### config.mk
export PLATFORM = ihp-sg13g2
export DESIGN_NAME = dram_stream_arbiter
export DESIGN_NICKNAME = d
export VERILOG_FILES = /design/src/rtl/dram_stream_arbiter_pkg.sv /design/src/rtl/dram_stream_arbiter_rr_arbiter.sv /design/src/rtl/dram_stream_arbiter.sv
export SDC_FILE = /design/constraint.sdc
export NUM_CORES = 1
export LEC_CHECK = 0
export ABC_CLOCK_PERIOD_IN_PS = 4000
export CAP_MARGIN = 10
export CORE_MARGIN = 25
export CORE_UTILIZATION = 65
export CTS_BUF_LIST = sg13g2_buf_8
export CTS_CLUSTER_DIAMETER = 80
export DETAILED_ROUTE_END_ITERATION = 6
export DONT_BUFFER_PORTS = 1
export MAX_ROUTING_LAYER = Metal4
export PLACE_DENSITY_LB_ADDON = 0.08
export SLEW_MARGIN = 30
export SYNTH_ARGS = -nofsm -noshare
export SYNTH_HDL_FRONTEND = slang
export SYNTH_SLANG_ARGS = --single-unit
### constraint.sdc
create_clock -name clk -period 4 [get_ports clk]
set_input_delay 0.6 -clock clk [delete_from_list [all_inputs] [get_ports clk]]
set_output_delay 0.6 -clock clk [all_outputs]
set_load 0.02 [all_outputs]
### src/rtl/dram_stream_arbiter_pkg.sv
// -----------------------------------------------------------------------------
// dram_stream_arbiter_pkg
// Shared definitions for the DRAM read-stream arbiter:
//   - default PE count and per-request beat-count width
//   - arb_state_e : controller states (IDLE -> STREAM -> DONE -> IDLE)
//   - next_pe()   : round-robin successor of a PE index, wrapping at num_pe
// -----------------------------------------------------------------------------
package dram_stream_arbiter_pkg;

  localparam int DSA_NUM_PE = 4;
  localparam int DSA_BEAT_W = 12;

  typedef enum logic [1:0] {
    IDLE   = 2'd0,
    STREAM = 2'd1,
    DONE   = 2'd2
  } arb_state_e;

  // Successor of id in a ring of num_pe requesters. Works for any num_pe,
  // not only powers of two.
  function automatic int unsigned next_pe(input int unsigned id,
                                          input int unsigned num_pe);
    return (id + 1 >= num_pe) ? 0 : id + 1;
  endfunction

endpackage

### src/rtl/dram_stream_arbiter_rr_arbiter.sv
// -----------------------------------------------------------------------------
// dram_stream_arbiter_rr_arbiter
// Combinational round-robin pick: the first set bit of req_i at or after
// ptr_i, wrapping around to index 0.
// Ports:
//   req_i     in  NUM_PE   request vector
//   ptr_i     in  PE_ID_W  highest-priority index this cycle
//   onehot_o  out NUM_PE   one-hot winner (all zero when nothing requests)
//   idx_o     out PE_ID_W  binary index of the winner (0 when nothing requests)
//   found_o   out 1        at least one request was present
// -----------------------------------------------------------------------------
module dram_stream_arbiter_rr_arbiter #(
  parameter int NUM_PE  = 4,
  parameter int PE_ID_W = $clog2(NUM_PE)
) (
  input  logic [NUM_PE-1:0]  req_i,
  input  logic [PE_ID_W-1:0] ptr_i,
  output logic [NUM_PE-1:0]  onehot_o,
  output logic [PE_ID_W-1:0] idx_o,
  output logic               found_o
);

  // The search is split in two passes: indices from ptr_i upward first, then
  // the wrapped part below ptr_i. This avoids modulo arithmetic on the index.
  // NOTE: every output gets a default before the loops; without it, the
  // paths where no request matches would leave them unassigned and infer latches.
  always_comb begin
    onehot_o = '0;
    idx_o    = '0;
    found_o  = 1'b0;
    for (int i = 0; i < NUM_PE; i++) begin
      if (!found_o && req_i[i] && (i >= int'(ptr_i))) begin
        found_o     = 1'b1;
        onehot_o[i] = 1'b1;
        idx_o       = PE_ID_W'(i);
      end
    end
    for (int i = 0; i < NUM_PE; i++) begin
      if (!found_o && req_i[i] && (i < int'(ptr_i))) begin
        found_o     = 1'b1;
        onehot_o[i] = 1'b1;
        idx_o       = PE_ID_W'(i);
      end
    end
  end

endmodule

### src/rtl/dram_stream_arbiter.sv
// -----------------------------------------------------------------------------
// dram_stream_arbiter
// Shares the single DRAM read stream between NUM_PE PE controllers. A
// round-robin arbiter grants one PE at a time. The block counts delivered
// beats and then pulses that PE's input- or filter-finish line for one cycle.
// Ports:
//   clk                   in  1              system clock
//   rst                   in  1              async reset, active low
//   req_valid             in  NUM_PE         per-PE stream request, held until finish
//   req_is_filter         in  NUM_PE         1 = filter burst, 0 = input-activation burst
//   req_beats             in  NUM_PE*BEAT_W  per-PE burst length, sampled at grant
//   dram_beat_valid       in  1              DRAM delivered one beat this cycle
//   grant                 out NUM_PE         one-hot owner of the stream
//   dram_req_valid        out 1              stream active (STREAM state)
//   dram_req_is_filter    out 1              type of the granted stream
//   dram_req_pe_id        out PE_ID_W        index of the granted PE
//   beat_cnt              out BEAT_W         beats received in the current stream
//   stream_input_finish   out NUM_PE         1-cycle pulse: input burst complete
//   stream_filter_finish  out NUM_PE         1-cycle pulse: filter burst complete
//   busy                  out 1              controller not in IDLE
// -----------------------------------------------------------------------------
module dram_stream_arbiter
  import dram_stream_arbiter_pkg::*;
#(
  parameter int NUM_PE  = DSA_NUM_PE,
  parameter int BEAT_W  = DSA_BEAT_W,
  parameter int PE_ID_W = $clog2(NUM_PE)
) (
  input  logic                     clk,
  input  logic                     rst,
  input  logic [NUM_PE-1:0]        req_valid,
  input  logic [NUM_PE-1:0]        req_is_filter,
  input  logic [NUM_PE*BEAT_W-1:0] req_beats,
  input  logic                     dram_beat_valid,
  output logic [NUM_PE-1:0]        grant,
  output logic                     dram_req_valid,
  output logic                     dram_req_is_filter,
  output logic [PE_ID_W-1:0]       dram_req_pe_id,
  output logic [BEAT_W-1:0]        beat_cnt,
  output logic [NUM_PE-1:0]        stream_input_finish,
  output logic [NUM_PE-1:0]        stream_filter_finish,
  output logic                     busy
);

  typedef struct packed {
    logic              valid;
    logic              is_filter;
    logic [BEAT_W-1:0] beats;
  } stream_req_t;

  stream_req_t req_arr [NUM_PE];

  always_comb begin
    for (int i = 0; i < NUM_PE; i++) begin
      req_arr[i].valid     = req_valid[i];
      req_arr[i].is_filter = req_is_filter[i];
      req_arr[i].beats     = req_beats[i*BEAT_W +: BEAT_W];
    end
  end

  // ---------------------------------------------------------------------------
  // State
  // ---------------------------------------------------------------------------
  arb_state_e          state_q,     state_d;
  logic [PE_ID_W-1:0]  rr_ptr_q,    rr_ptr_d;
  logic [NUM_PE-1:0]   grant_q,     grant_d;
  logic [PE_ID_W-1:0]  pe_id_q,     pe_id_d;
  logic                is_filter_q, is_filter_d;
  logic [BEAT_W-1:0]   len_q,       len_d;
  logic [BEAT_W-1:0]   beat_cnt_q,  beat_cnt_d;

  // ---------------------------------------------------------------------------
  // Round-robin pick
  // ---------------------------------------------------------------------------
  logic [NUM_PE-1:0]  pick_onehot;
  logic [PE_ID_W-1:0] pick_idx;
  logic               pick_found;
  stream_req_t        pick_req;

  dram_stream_arbiter_rr_arbiter #(
    .NUM_PE  (NUM_PE),
    .PE_ID_W (PE_ID_W)
  ) u_rr (
    .req_i    (req_valid),
    .ptr_i    (rr_ptr_q),
    .onehot_o (pick_onehot),
    .idx_o    (pick_idx),
    .found_o  (pick_found)
  );

  assign pick_req = req_arr[pick_idx];

  // Priority for the next round starts just past the PE that was served,
  // whether its stream completed or was aborted.
  logic [PE_ID_W-1:0] rr_after_owner;
  assign rr_after_owner = PE_ID_W'(next_pe(32'(pe_id_q), NUM_PE));

  logic beat_hit;
  assign beat_hit = dram_req_valid && dram_beat_valid;

  // ---------------------------------------------------------------------------
  // Next-state logic
  // ---------------------------------------------------------------------------
  always_comb begin
    state_d     = state_q;
    rr_ptr_d    = rr_ptr_q;
    grant_d     = grant_q;
    pe_id_d     = pe_id_q;
    is_filter_d = is_filter_q;
    len_d       = len_q;
    beat_cnt_d  = beat_cnt_q;

    unique case (state_q)
      IDLE: begin
        if (pick_found) begin
          grant_d     = pick_onehot;
          pe_id_d     = pick_idx;
          is_filter_d = pick_req.is_filter;
          len_d       = pick_req.beats;
          beat_cnt_d  = '0;
          // A zero-length burst is complete as soon as it is granted.
          state_d     = (pick_req.beats == '0) ? DONE : STREAM;
        end
      end

      STREAM: begin
        // Losing the request wins over a beat in the same cycle: the
        // stream is abandoned without a finish pulse.
        if (!req_arr[pe_id_q].valid) begin
          state_d    = IDLE;
          grant_d    = '0;
          beat_cnt_d = '0;
          rr_ptr_d   = rr_after_owner;
        end else if (beat_hit && (beat_cnt_q != len_q)) begin
          beat_cnt_d = beat_cnt_q + 1'b1;
          if (beat_cnt_q + 1'b1 == len_q) begin
            state_d = DONE;
          end
        end
      end

      DONE: begin
        state_d    = IDLE;
        grant_d    = '0;
        beat_cnt_d = '0;
        rr_ptr_d   = rr_after_owner;
      end

      default: begin
        state_d    = IDLE;
        grant_d    = '0;
        beat_cnt_d = '0;
      end
    endcase
  end

  // ---------------------------------------------------------------------------
  // Registers
  // ---------------------------------------------------------------------------
  // NOTE: state is written with non-blocking assignments so every register
  // samples the pre-edge value of every other one, independent of statement order.
  always_ff @(posedge clk or negedge rst) begin
    if (!rst) begin
      state_q     <= IDLE;
      rr_ptr_q    <= '0;
      grant_q     <= '0;
      pe_id_q     <= '0;
      is_filter_q <= 1'b0;
      len_q       <= '0;
      beat_cnt_q  <= '0;
    end else begin
      state_q     <= state_d;
      rr_ptr_q    <= rr_ptr_d;
      grant_q     <= grant_d;
      pe_id_q     <= pe_id_d;
      is_filter_q <= is_filter_d;
      len_q       <= len_d;
      beat_cnt_q  <= beat_cnt_d;
    end
  end

  // ---------------------------------------------------------------------------
  // Outputs: all derived from registers, so reset clears them immediately.
  // ---------------------------------------------------------------------------
  assign grant                = grant_q;
  assign dram_req_valid       = (state_q == STREAM);
  assign dram_req_is_filter   = is_filter_q;
  assign dram_req_pe_id       = pe_id_q;
  assign beat_cnt             = beat_cnt_q;
  assign busy                 = (state_q != IDLE);
  assign stream_input_finish  = ((state_q == DONE) && !is_filter_q) ? grant_q : '0;
  assign stream_filter_finish = ((state_q == DONE) &&  is_filter_q) ? grant_q : '0;

endmodule

==> results.py, run 1 <==
metrics = {
    "route": {
        "antenna_left": 0,
        "num_vias": 2644,
        "drc": 0,
        "metal3_wirelength_um": 5330,
        "drt_iter0_markers": 193,
        "drt_pass1_iterations": 4,
        "wl_um": 11500,
        "dr_wl_metal4_um": 364,
        "vias_per_cell": 6.83,
        "metal2Wirelength_um": 5830,
        "wl_per_cell_um": 29.8,
    },
    "yosys": {
        "ys_ff_latch": 35,
        "synth_top_area_share_pct": 32.4,
        "synth_nets": 446,
        "yosysSeqAreaShare_pct": 32.4,
        "yosysUniqueCellTypes": 36,
        "syn_avg_cell_area_um2": 13.7,
        "synthTopCellsByArea": "dfrbpq_1, nand2_1, o21ai_1",
        "netlist_area_um2": 5300,
        "yosys.area.top_type": "dfrbpq_1",
        "syn-instance-count": 387,
        "synth.yosys.warnings": 1,
    },
    "final_layout": {
        "final_common_cell": "nand2_1",
        "syn2layout_area_growth_pct": -0.616,
        "finalNetCount": 443,
        "nFillCells": 395,
        "layout-drive-gt1-share_pct": 3.62,
        "layout_common_cells": "nand2_1, nor2_1, o21ai_1, dfrbpq_1, a21oi_1",
        "diodes": 0,
    },
    "power": {
        "cellPowerDensity_nw_per_um2": 291,
        "ir_worst_vdd_mv": 1.80,
        "p_leak_nw": 185,
    },
    "placement": {
        "io_buffers": 0,
        "dpl.hpwl_um": 9550,
        "routabilityCongestion": 0.709,
    },
    "setup_path": {
        "max_stage_delay_ps": 250,
        "r2r_setup_slack_ps": 2190,
        "worstSetupPathType": "reg -> reg",
        "ff2ff_path_depth": 9,
        "cp.required_ps": 4050,
        "critPathLaunchType": "flop",
        "critPathMostFrequentCell": "buf_1",
        "crit_chain": "buf_1 -> nand2b_1 -> a21oi_1 -> or3_1 -> buf_1 -> a221oi_1 -> and4_1 -> nand4_1 -> a21o_1",
        "path_max_fanout": 8,
        "arrival_ps": 1860,
        "endpoint_kind": "flop",
        "cp_slowest_cell": "dfrbpq_1",
        "rr_endpoint": "state_q[0]",
        "rr_startpoint": "rr_ptr_q[1]",
    },
    "clocking": {
        "htree_levels": 3,
        "cts_setup_buffers": 0,
        "numCtsBuffers": 9,
        "clk_pin_slew_ps": 30,
        "hold_buffers": 0,
        "cts-root-buf": "buf_8",
        "cts.sinks": 35,
        "cts_resized": 0,
        "clock_path_buffers": 2,
        "clock_latency_ps": 170,
        "cts_tree": "built",
    },
    "global_route": {
        "grt_pass1_wl_um": 17700,
        "grt_use_total_pct": 11.2,
        "grt_pass1_vias": 2628,
        "antenna_found_initial": 0,
        "grt_max_degree": 36,
        "grt.overflow.total": 0,
    },
    "timing": {
        "fin_crit_sh_pct": 45.1,
        "finalSetupViolCount": 0,
        "tns_ps": 0,
        "hold_viol": 0,
        "worstMarginPinSlew_ps": 386,
        "relSlewSlack_pct": 84.6,
        "drv_fanout": 0,
        "fmax_mhz": 554,
        "fin_crit_ps": 1810,
        "hold-worst-slack_ps": 301,
        "rsz0062_at_grt": "no",
        "maxSlewViolCount": 0,
        "clock_skew_ps": 2.71,
    },
    "floorplanning": {
        "ios": 88,
        "rows": 23,
        "fp.dieW_um": 140,
        "num_tap_cells": 0,
        "start_util_pct": 67.9,
        "die_h_um": 140,
        "core_um2": 7800,
        "die_area_um2": 19700,
    },
    "run": {
        "drv_cap": 0,
    },
    "hold_path": {
        "min_to": "len_q[4]",
        "holdCritPathClass": "reg -> reg",
        "hold_path_startpoint": "len_q[4]",
        "hold_path_depth": 2,
    },
    "outcome": {
        "outcome": "completed",
    },
}
==> layout make-up <==
class | instances | area (um2) | share of cell area, %
Inverter | 24 | 138 | 2.62
Clock buffer | 9 | 212 | 4.03
Multi-Input combinational cell | 300 | 3070 | 58.3
Clock inverter | 5 | 27.2 | 0.517
Sequential cell | 35 | 1710 | 32.6
Timing Repair Buffer | 14 | 102 | 1.93
==> Yosys cell counts, drive strengths merged <==
cell type,instances
nand2,46
dfrbpq,35
nor2,35
o21ai,35
a21oi,28
buf,28
inv,24
a21o,18
and2,17
a221oi,13
xnor2,13
nand2b,11
nand3,11
nor4,11
xor2,11
mux2,10
nor2b,6
a22oi,5
nand4,5
nor3,5
or2,5
nand3b,4
and3,3
and4,3
or3,2
or4,2
mux4,1
==> state kept, by name, summed over array words and instances (netlist names) <==
name                count
grant                   4
dram_req_is_filter      1
state_q                 2
beat_cnt               12
dram_req_pe_id          2
len_q                  12
rr_ptr_q                2
==> logic make-up (layout without fill, tap and decap cells) <==
family	Yosys count	after routing	share of synthesized area (%)
AND/OR/NAND/NOR	166	166	27.5
flip-flops	35	35	32.4
buffers and inverters	52	52	9.66
AO/OA/AOI/OAI	99	99	19.7
XOR/XNOR	24	24	6.58
multiplexers	11	11	4.14
==> worst max-delay path by stage <==
stage / startpoint / end / slack (ps) / depth (start not counted)
floorplan: req_valid[0] / state_q[0] / 2130 / 10
global placement: req_valid[0] / state_q[0] / 2080 / 8
detailed placement: req_valid[0] / state_q[0] / 2080 / 8
CTS: rr_ptr_q[1] / state_q[0] / 2200 / 9
global route: rr_ptr_q[1] / state_q[0] / 2040 / 9
finish: rr_ptr_q[1] / state_q[0] / 2190 / 9
==> report_power, final <==
group / internal (mW) / switching [mW]
Combinational: 0.230 / 0.314
Sequential: 0.629 / 0.0907
Clock: 0.169 / 0.0989
==> metrics by stage <==
stage          setup WS, ps  power [mW]  instances  instance area [um2]  utilization, %
5_1_grt                2040        1.62        387                 5270            67.5
3_5_place_dp           2080        1.26        373                 5030            64.4
4_1_cts                2200        1.54        387                 5270            67.5
6_report               2190        1.53        387                 5270            67.5
3_3_place_gp           2080        1.25        373                 5030            64.4
2_1_floorplan          2130        1.17        387                 5300               -
==> routing by layer <==
layer	GRT usage [%]	share of wire, %	vias up
Metal4	0	3.2	0
Metal3	13.1	46	61
Metal2	20.0	51	1226
Metal1	-	-	1357
Metal5	-	0	-
==> critical path: cells and delay by family, from the launching register on <==
family | cells | cell delay [ps]
buf+inv | 2 | 330
simple gates | 4 | 660
flops | 1 | 250
compound gates | 3 | 450
Power figures use the tool's default switching activity.
==> run 2: changes to the inputs <==
--- a/config.mk
+++ b/config.mk
@@ -5,10 +5,11 @@
 export SDC_FILE = /design/constraint.sdc
 export NUM_CORES = 1
 export LEC_CHECK = 0
-export ABC_CLOCK_PERIOD_IN_PS = 4000
+export ABC_AREA = 1
+export ABC_CLOCK_PERIOD_IN_PS = 1500
 export CAP_MARGIN = 10
 export CORE_MARGIN = 25
-export CORE_UTILIZATION = 65
+export CORE_UTILIZATION = 59
 export CTS_BUF_LIST = sg13g2_buf_8
 export CTS_CLUSTER_DIAMETER = 80
 export DETAILED_ROUTE_END_ITERATION = 6
==> constraint.sdc (replaced) <==
create_clock -name clk -period 1.5 [get_ports clk]
set_input_delay 0.225 -clock clk [delete_from_list [all_inputs] [get_ports clk]]
set_output_delay 0.225 -clock clk [all_outputs]
set_load 0.02 [all_outputs]
==> run 2 against run 1 <==
The flow now finishes with violations (negative setup slack). Cell count rose by 20%. Synthesized area down 11%. Combinational power rose to 3.6 times the previous value. Power grew to 3.0 times the previous value. Worst setup slack lost 2200 ps. Sequential share of layout area decreased by 1.8 points. Highest routed layer unchanged. Clock skew fell by 0.67 ps. Global-route usage hardly changed.
==> results.py, run 2 <==
metrics = {
    "yosys": {
        "synth_xor_area_share_pct": 5.23,
        "yosys.area.top_type": "dfrbpq_1",
        "synthTopCellsByArea": "dfrbpq_1, nand2_1, nand3_1",
        "synth.yosys.warnings": 1,
        "synthMuxAreaShare_pct": 0.385,
        "synth_most_common_cell": "nand2_1",
        "ys.flop_type": "dfrbpq_1",
        "yosysUniqueCellTypes": 28,
        "synth_nets": 448,
        "syn_avg_cell_area_um2": 12.1,
        "synth_top_area_share_pct": 36.3,
        "ys_ff_latch": 35,
        "syn-instance-count": 389,
        "yosysSeqAreaShare_pct": 36.3,
        "yosys-top-cells-count": "nand2_1, nor2_1, nand3_1",
        "synth-simple-area-share_pct": 41.0,
        "netlist_area_um2": 4720,
        "synth_compound_area_share_pct": 10.8,
        "synth_comb_area_leader": "simple AND/OR/NAND/NOR gates",
    },
    "route": {
        "wl_per_cell_um": 24.8,
        "drc": 0,
        "antenna_left": 0,
        "drt_pass1_iterations": 5,
        "vias_per_cell": 6.04,
        "top_layer": "Metal4",
        "drt_iter0_markers": 266,
        "metal3_wirelength_um": 4810,
        "dr_wl_metal4_um": 589,
        "metal2Wirelength_um": 6110,
        "num_vias": 2807,
        "wl_um": 11500,
    },
    "setup_path": {
        "path_max_fanout": 5,
        "arrival_ps": 1570,
        "critPathLaunchType": "flop",
        "crit_family": "simple AND/OR/NAND/NOR gates",
        "critPathBufInv": 4,
        "max_stage_delay_ps": 200,
        "endpoint_kind": "flop",
        "cp_slowest_cell": "dfrbpq_2",
        "crit_chain": "inv_4 -> nand2_2 -> nand2_2 -> a21oi_2 -> nand4_1 -> nand2_1 -> buf_2 -> a21oi_2 -> buf_2 -> nand3_1 -> nand2_2 -> nand2_2 -> inv_2 -> nand2_2 -> nor2_2 -> nand3_1 -> nand2_1",
        "worstSetupPathType": "reg -> reg",
        "critPathMostFrequentCell": "nand2_2",
        "cp.required_ps": 1550,
    },
    "timing": {
        "fin_crit_sh_pct": 101,
        "clock_skew_ps": 2.04,
        "relSlewSlack_pct": 87.9,
        "maxSlewViolCount": 0,
        "fin_crit_ps": 1520,
        "hold_viol": 0,
        "finalSetupViolCount": 2,
        "setup_slack_ps": -20.5,
        "drv_fanout": 0,
        "worstMarginPinSlew_ps": 302,
        "fmax_mhz": 658,
        "rsz0062_at_grt": "yes",
    },
    "global_route": {
        "grt.overflow.total": 0,
        "grt_pass1_wl_um": 17700,
        "antenna_found_initial": 0,
        "grt_max_degree": 36,
        "grt_use_total_pct": 11.2,
        "grt_pass1_vias": 2689,
    },
    "clocking": {
        "cts-root-buf": "buf_8",
        "numCtsBuffers": 9,
        "clock_path_buffers": 2,
        "cts.sinks": 35,
        "cts_tree": "built",
        "clock_latency_ps": 170,
        "hold_buffers": 0,
        "htree_levels": 3,
        "clk_pin_slew_ps": 30,
    },
    "final_layout": {
        "layout_common_cells": "nand2_1, buf_1, nand3_1, nor2_1, inv_1",
        "finalNetCount": 521,
        "layout-drive-gt1-share_pct": 16.3,
        "final_area_um2": 5590,
        "diodes": 0,
        "syn2layout_area_growth_pct": 18.5,
        "final_common_cell": "nand2_1",
    },
    "floorplanning": {
        "num_tap_cells": 0,
        "start_util_pct": 61.1,
        "die_h_um": 139,
        "core_um2": 7720,
        "die_area_um2": 19400,
        "fp.dieW_um": 139,
        "ios": 88,
        "rows": 23,
    },
    "placement": {
        "dpl.hpwl_um": 9250,
        "place_area_um2": 5090,
        "io_buffers": 0,
        "routabilityCongestion": 0.681,
        "post-place-ws_ps": -32.8,
    },
    "power": {
        "p_leak_nw": 161,
        "ir_worst_vdd_mv": 10.1,
        "cellPowerDensity_nw_per_um2": 824,
    },
    "run": {
        "drv_cap": 0,
    },
    "outcome": {
        "outcome": "complete, but fails checks",
        "violations": "negative setup slack",
    },
    "hold_path": {
        "holdCritPathClass": "in -> async",
    },
}
[run 2: power by group]
group	switching (mW)	internal, mW	total [mW]
registers	0.214	1.69	1.90
clock network	0.269	0.450	0.719
logic	1.20	0.785	1.98
[run 2: final cells by class]
type / count / area (um2)
fill: 404 / 2130
sequential: 35 / 1720
timing repair buffer: 73 / 626
multi-input combinational: 309 / 2800
clock inverter: 5 / 27.2
inverter: 34 / 201
clock buffer: 9 / 212
[run 2: routing by layer]
layer | up-vias | track usage, %
Metal4 | 0 | 0
Metal2 | 1280 | 21.5
Metal1 | 1440 | -
Metal3 | 87 | 11.9
Metal5 | - | -
[run 2: metrics by stage]
step | setup TNS [ps] | utilization [%] | hold WS [ps] | std cells | total power, mW
after global routing | -1520 | 72.4 | 146 | 465 | 4.93
final | -35.9 | 72.4 | 154 | 465 | 4.60
after CTS | 0 | 70.6 | 159 | 457 | 4.45
after detailed placement | -37.8 | 66.0 | 312 | 436 | 3.61
after global placement | 0 | 66.0 | 305 | 436 | 3.56
after floorplan | 0 | - | 286 | 389 | 3.04
[run 2: cells by family after synthesis]
| family | Yosys count |
|---|---|
| AO/OA/AOI/OAI | 53 |
| XOR/XNOR | 17 |
| buffers and inverters | 45 |
| flip-flops | 35 |
| multiplexers | 1 |
| AND/OR/NAND/NOR | 238 |
[run 2: worst paths after layout]
kind / to / start / cells past startpoint / slack (ps)
worst min register to register: len_q[8] / len_q[8] / 2 / 320
max in group asynchronous: beat_cnt[6] / rst / 0 / 1310
worst max-delay path: state_q[1] / rr_ptr_q[0] / 17 / -20
worst max register to register: state_q[1] / rr_ptr_q[0] / 17 / -20
min in group clk: grant[0] / req_valid[0] / 2 / 180
worst min-delay path: beat_cnt[11] / rst / 0 / 150
[run 2: timing repair]
item / 4_1_cts / 5_1_grt
setup buffers: 7 / 8
gates cloned: 0 / 0
hold endpoints to repair: 0 / 0
setup endpoints to repair: 2 / 19
resized for setup: 14 / 24
pin swaps: 6 / 14
==> run 3: changes to the inputs <==
--- a/config.mk
+++ b/config.mk
@@ -16,6 +16,7 @@
 export DONT_BUFFER_PORTS = 1
 export MAX_ROUTING_LAYER = Metal4
 export PLACE_DENSITY_LB_ADDON = 0.08
+export SKIP_CTS_REPAIR_TIMING = 1
 export SLEW_MARGIN = 30
 export SYNTH_ARGS = -nofsm -noshare
 export SYNTH_HDL_FRONTEND = slang
==> run 3 against run 2 <==
Via count fell by 1.5%. Combinational power barely moved. First-iteration DRC count fell by 19%. Global-route usage fell by 0.11 points. Routed wire length fell by 0.38%. The flow still finishes with violations (negative setup slack). Power rose by 0.39%. Die area did not move. Maximum frequency fell by 2.6%. Register-to-register slack got worse by 40 ps. Worst setup slack got worse by 40 ps. Largest power group unchanged. Hold slack improved by 1.1 ps.
==> results.py, run 3 (same netlist as run 2, synthesis figures left out) <==
metrics = {
    "global_route": {
        "grt_use_total_pct": 11.1,
        "grt.overflow.total": 0,
        "grt_pass1_wl_um": 17500,
        "grt_pass1_vias": 2685,
        "grt_max_degree": 36,
        "antenna_found_initial": 0,
    },
    "timing": {
        "fin_crit_ps": 1560,
        "fmax_mhz": 641,
        "clock_skew_ps": 2.58,
        "worstMarginPinSlew_ps": 272,
        "tns_ps": -114,
        "hold_viol": 0,
        "relSlewSlack_pct": 89.1,
        "drv_fanout": 0,
        "rsz0062_at_grt": "yes",
        "setup_slack_ps": -60.4,
        "maxSlewViolCount": 0,
        "finalSetupViolCount": 3,
        "fin_crit_sh_pct": 104,
    },
    "setup_path": {
        "arrival_ps": 1610,
        "worstSetupPathType": "reg -> reg",
        "rr_startpoint": "rr_ptr_q[0]",
        "r2r_setup_slack_ps": -60,
        "critPathMostFrequentCell": "nand2_2",
        "cp_slowest_cell": "dfrbpq_2",
        "path_max_fanout": 5,
        "cp.required_ps": 1550,
        "max_stage_delay_ps": 200,
        "crit_chain": "inv_4 -> nand2_2 -> nand2_2 -> a21oi_2 -> nand4_1 -> nand2_1 -> buf_2 -> a21oi_2 -> buf_2 -> nand3_1 -> nand2_2 -> nand2_2 -> inv_2 -> nand2_2 -> nor2_2 -> nand3_1 -> nand2_1",
        "endpoint_kind": "flop",
        "critPathLaunchType": "flop",
        "rr_endpoint": "state_q[1]",
        "ff2ff_path_depth": 17,
    },
    "final_layout": {
        "fin_cells": 462,
        "layout-drive-gt1-share_pct": 18.8,
        "nFillCells": 396,
        "syn2layout_area_growth_pct": 19.8,
        "diodes": 0,
        "layout_common_cells": "nand2_1, buf_1, nand3_1, nor2_1",
        "finalNetCount": 518,
        "fin_util_pct": 73.2,
        "final_common_cell": "nand2_1",
    },
    "clocking": {
        "cts-root-buf": "buf_8",
        "cts.sinks": 35,
        "htree_levels": 3,
        "clock_path_buffers": 2,
        "clock_latency_ps": 170,
        "numCtsBuffers": 9,
        "clk_pin_slew_ps": 30,
        "cts_tree": "built",
    },
    "route": {
        "antenna_left": 0,
        "num_vias": 2766,
        "vias_per_cell": 5.99,
        "wl_um": 11500,
        "drt_iter0_markers": 216,
        "wl_per_cell_um": 24.8,
        "drc": 0,
        "drt_pass1_iterations": 4,
    },
    "floorplanning": {
        "die_area_um2": 19400,
        "core_um2": 7720,
        "die_h_um": 139,
        "start_util_pct": 61.1,
        "fp.dieW_um": 139,
        "num_tap_cells": 0,
        "ios": 88,
        "rows": 23,
    },
    "power": {
        "power_mw": 4.62,
        "p_leak_nw": 159,
        "cellPowerDensity_nw_per_um2": 818,
        "ir_worst_vdd_mv": 16.5,
    },
    "placement": {
        "dpl.hpwl_um": 9250,
        "io_buffers": 0,
        "routabilityCongestion": 0.681,
        "post-place-ws_ps": -32.8,
        "place_inst": 436,
    },
    "run": {
        "drv_cap": 0,
    },
    "outcome": {
        "violations": "negative setup slack",
        "outcome": "complete, but fails checks",
    },
    "hold_path": {
        "holdCritPathClass": "in -> async",
    },
}
[run 3: metrics by stage]
step	hold slack, ps	cell area, um2
after floorplan	286	4720
after global placement	305	5090
after detailed placement	312	5090
after CTS	159	5330
after global routing	146	5650
final	155	5650
[run 3: worst max path at each step]
stage,from,end
after floorplan,beat_cnt[1],state_q[0]
after global placement,req_valid[0],state_q[0]
after detailed placement,req_valid[1],state_q[0]
after CTS,rr_ptr_q[0],state_q[0]
after global routing,rr_ptr_q[0],state_q[1]
final,rr_ptr_q[0],state_q[1]
[run 3: final cells by class]
type	instances	area, um2	share of cell area (%)
clock inverter	5	27.2	0.482
clock buffer	9	212	3.76
multi-input combinational	309	2840	50.3
timing repair buffer	70	639	11.3
inverter	34	209	3.69
sequential	35	1720	30.4
[run 3: power breakdown]
| part | total, mW | switching [mW] | internal [mW] |
|---|---|---|---|
| Sequential | 1.90 | 0.210 | 1.69 |
| Combinational | 2.01 | 1.20 | 0.804 |
| Clock | 0.714 | 0.265 | 0.450 |
[run 3: layer usage]
metal,vias to the layer above,routed length [um],global-route usage [%]
Metal5,-,0,-
Metal4,0,459,0
Metal3,77,4820,11.8
Metal2,1254,6190,21.3
Metal1,1435,-,-
[run 3: critical path, delay by kind of cell (launching register included)]
family                 cells  cell delay (ps)
AO/OA/AOI/OAI              2              230
buffers and inverters      4              310
flip-flops                 1              200
AND/OR/NAND/NOR           11              710
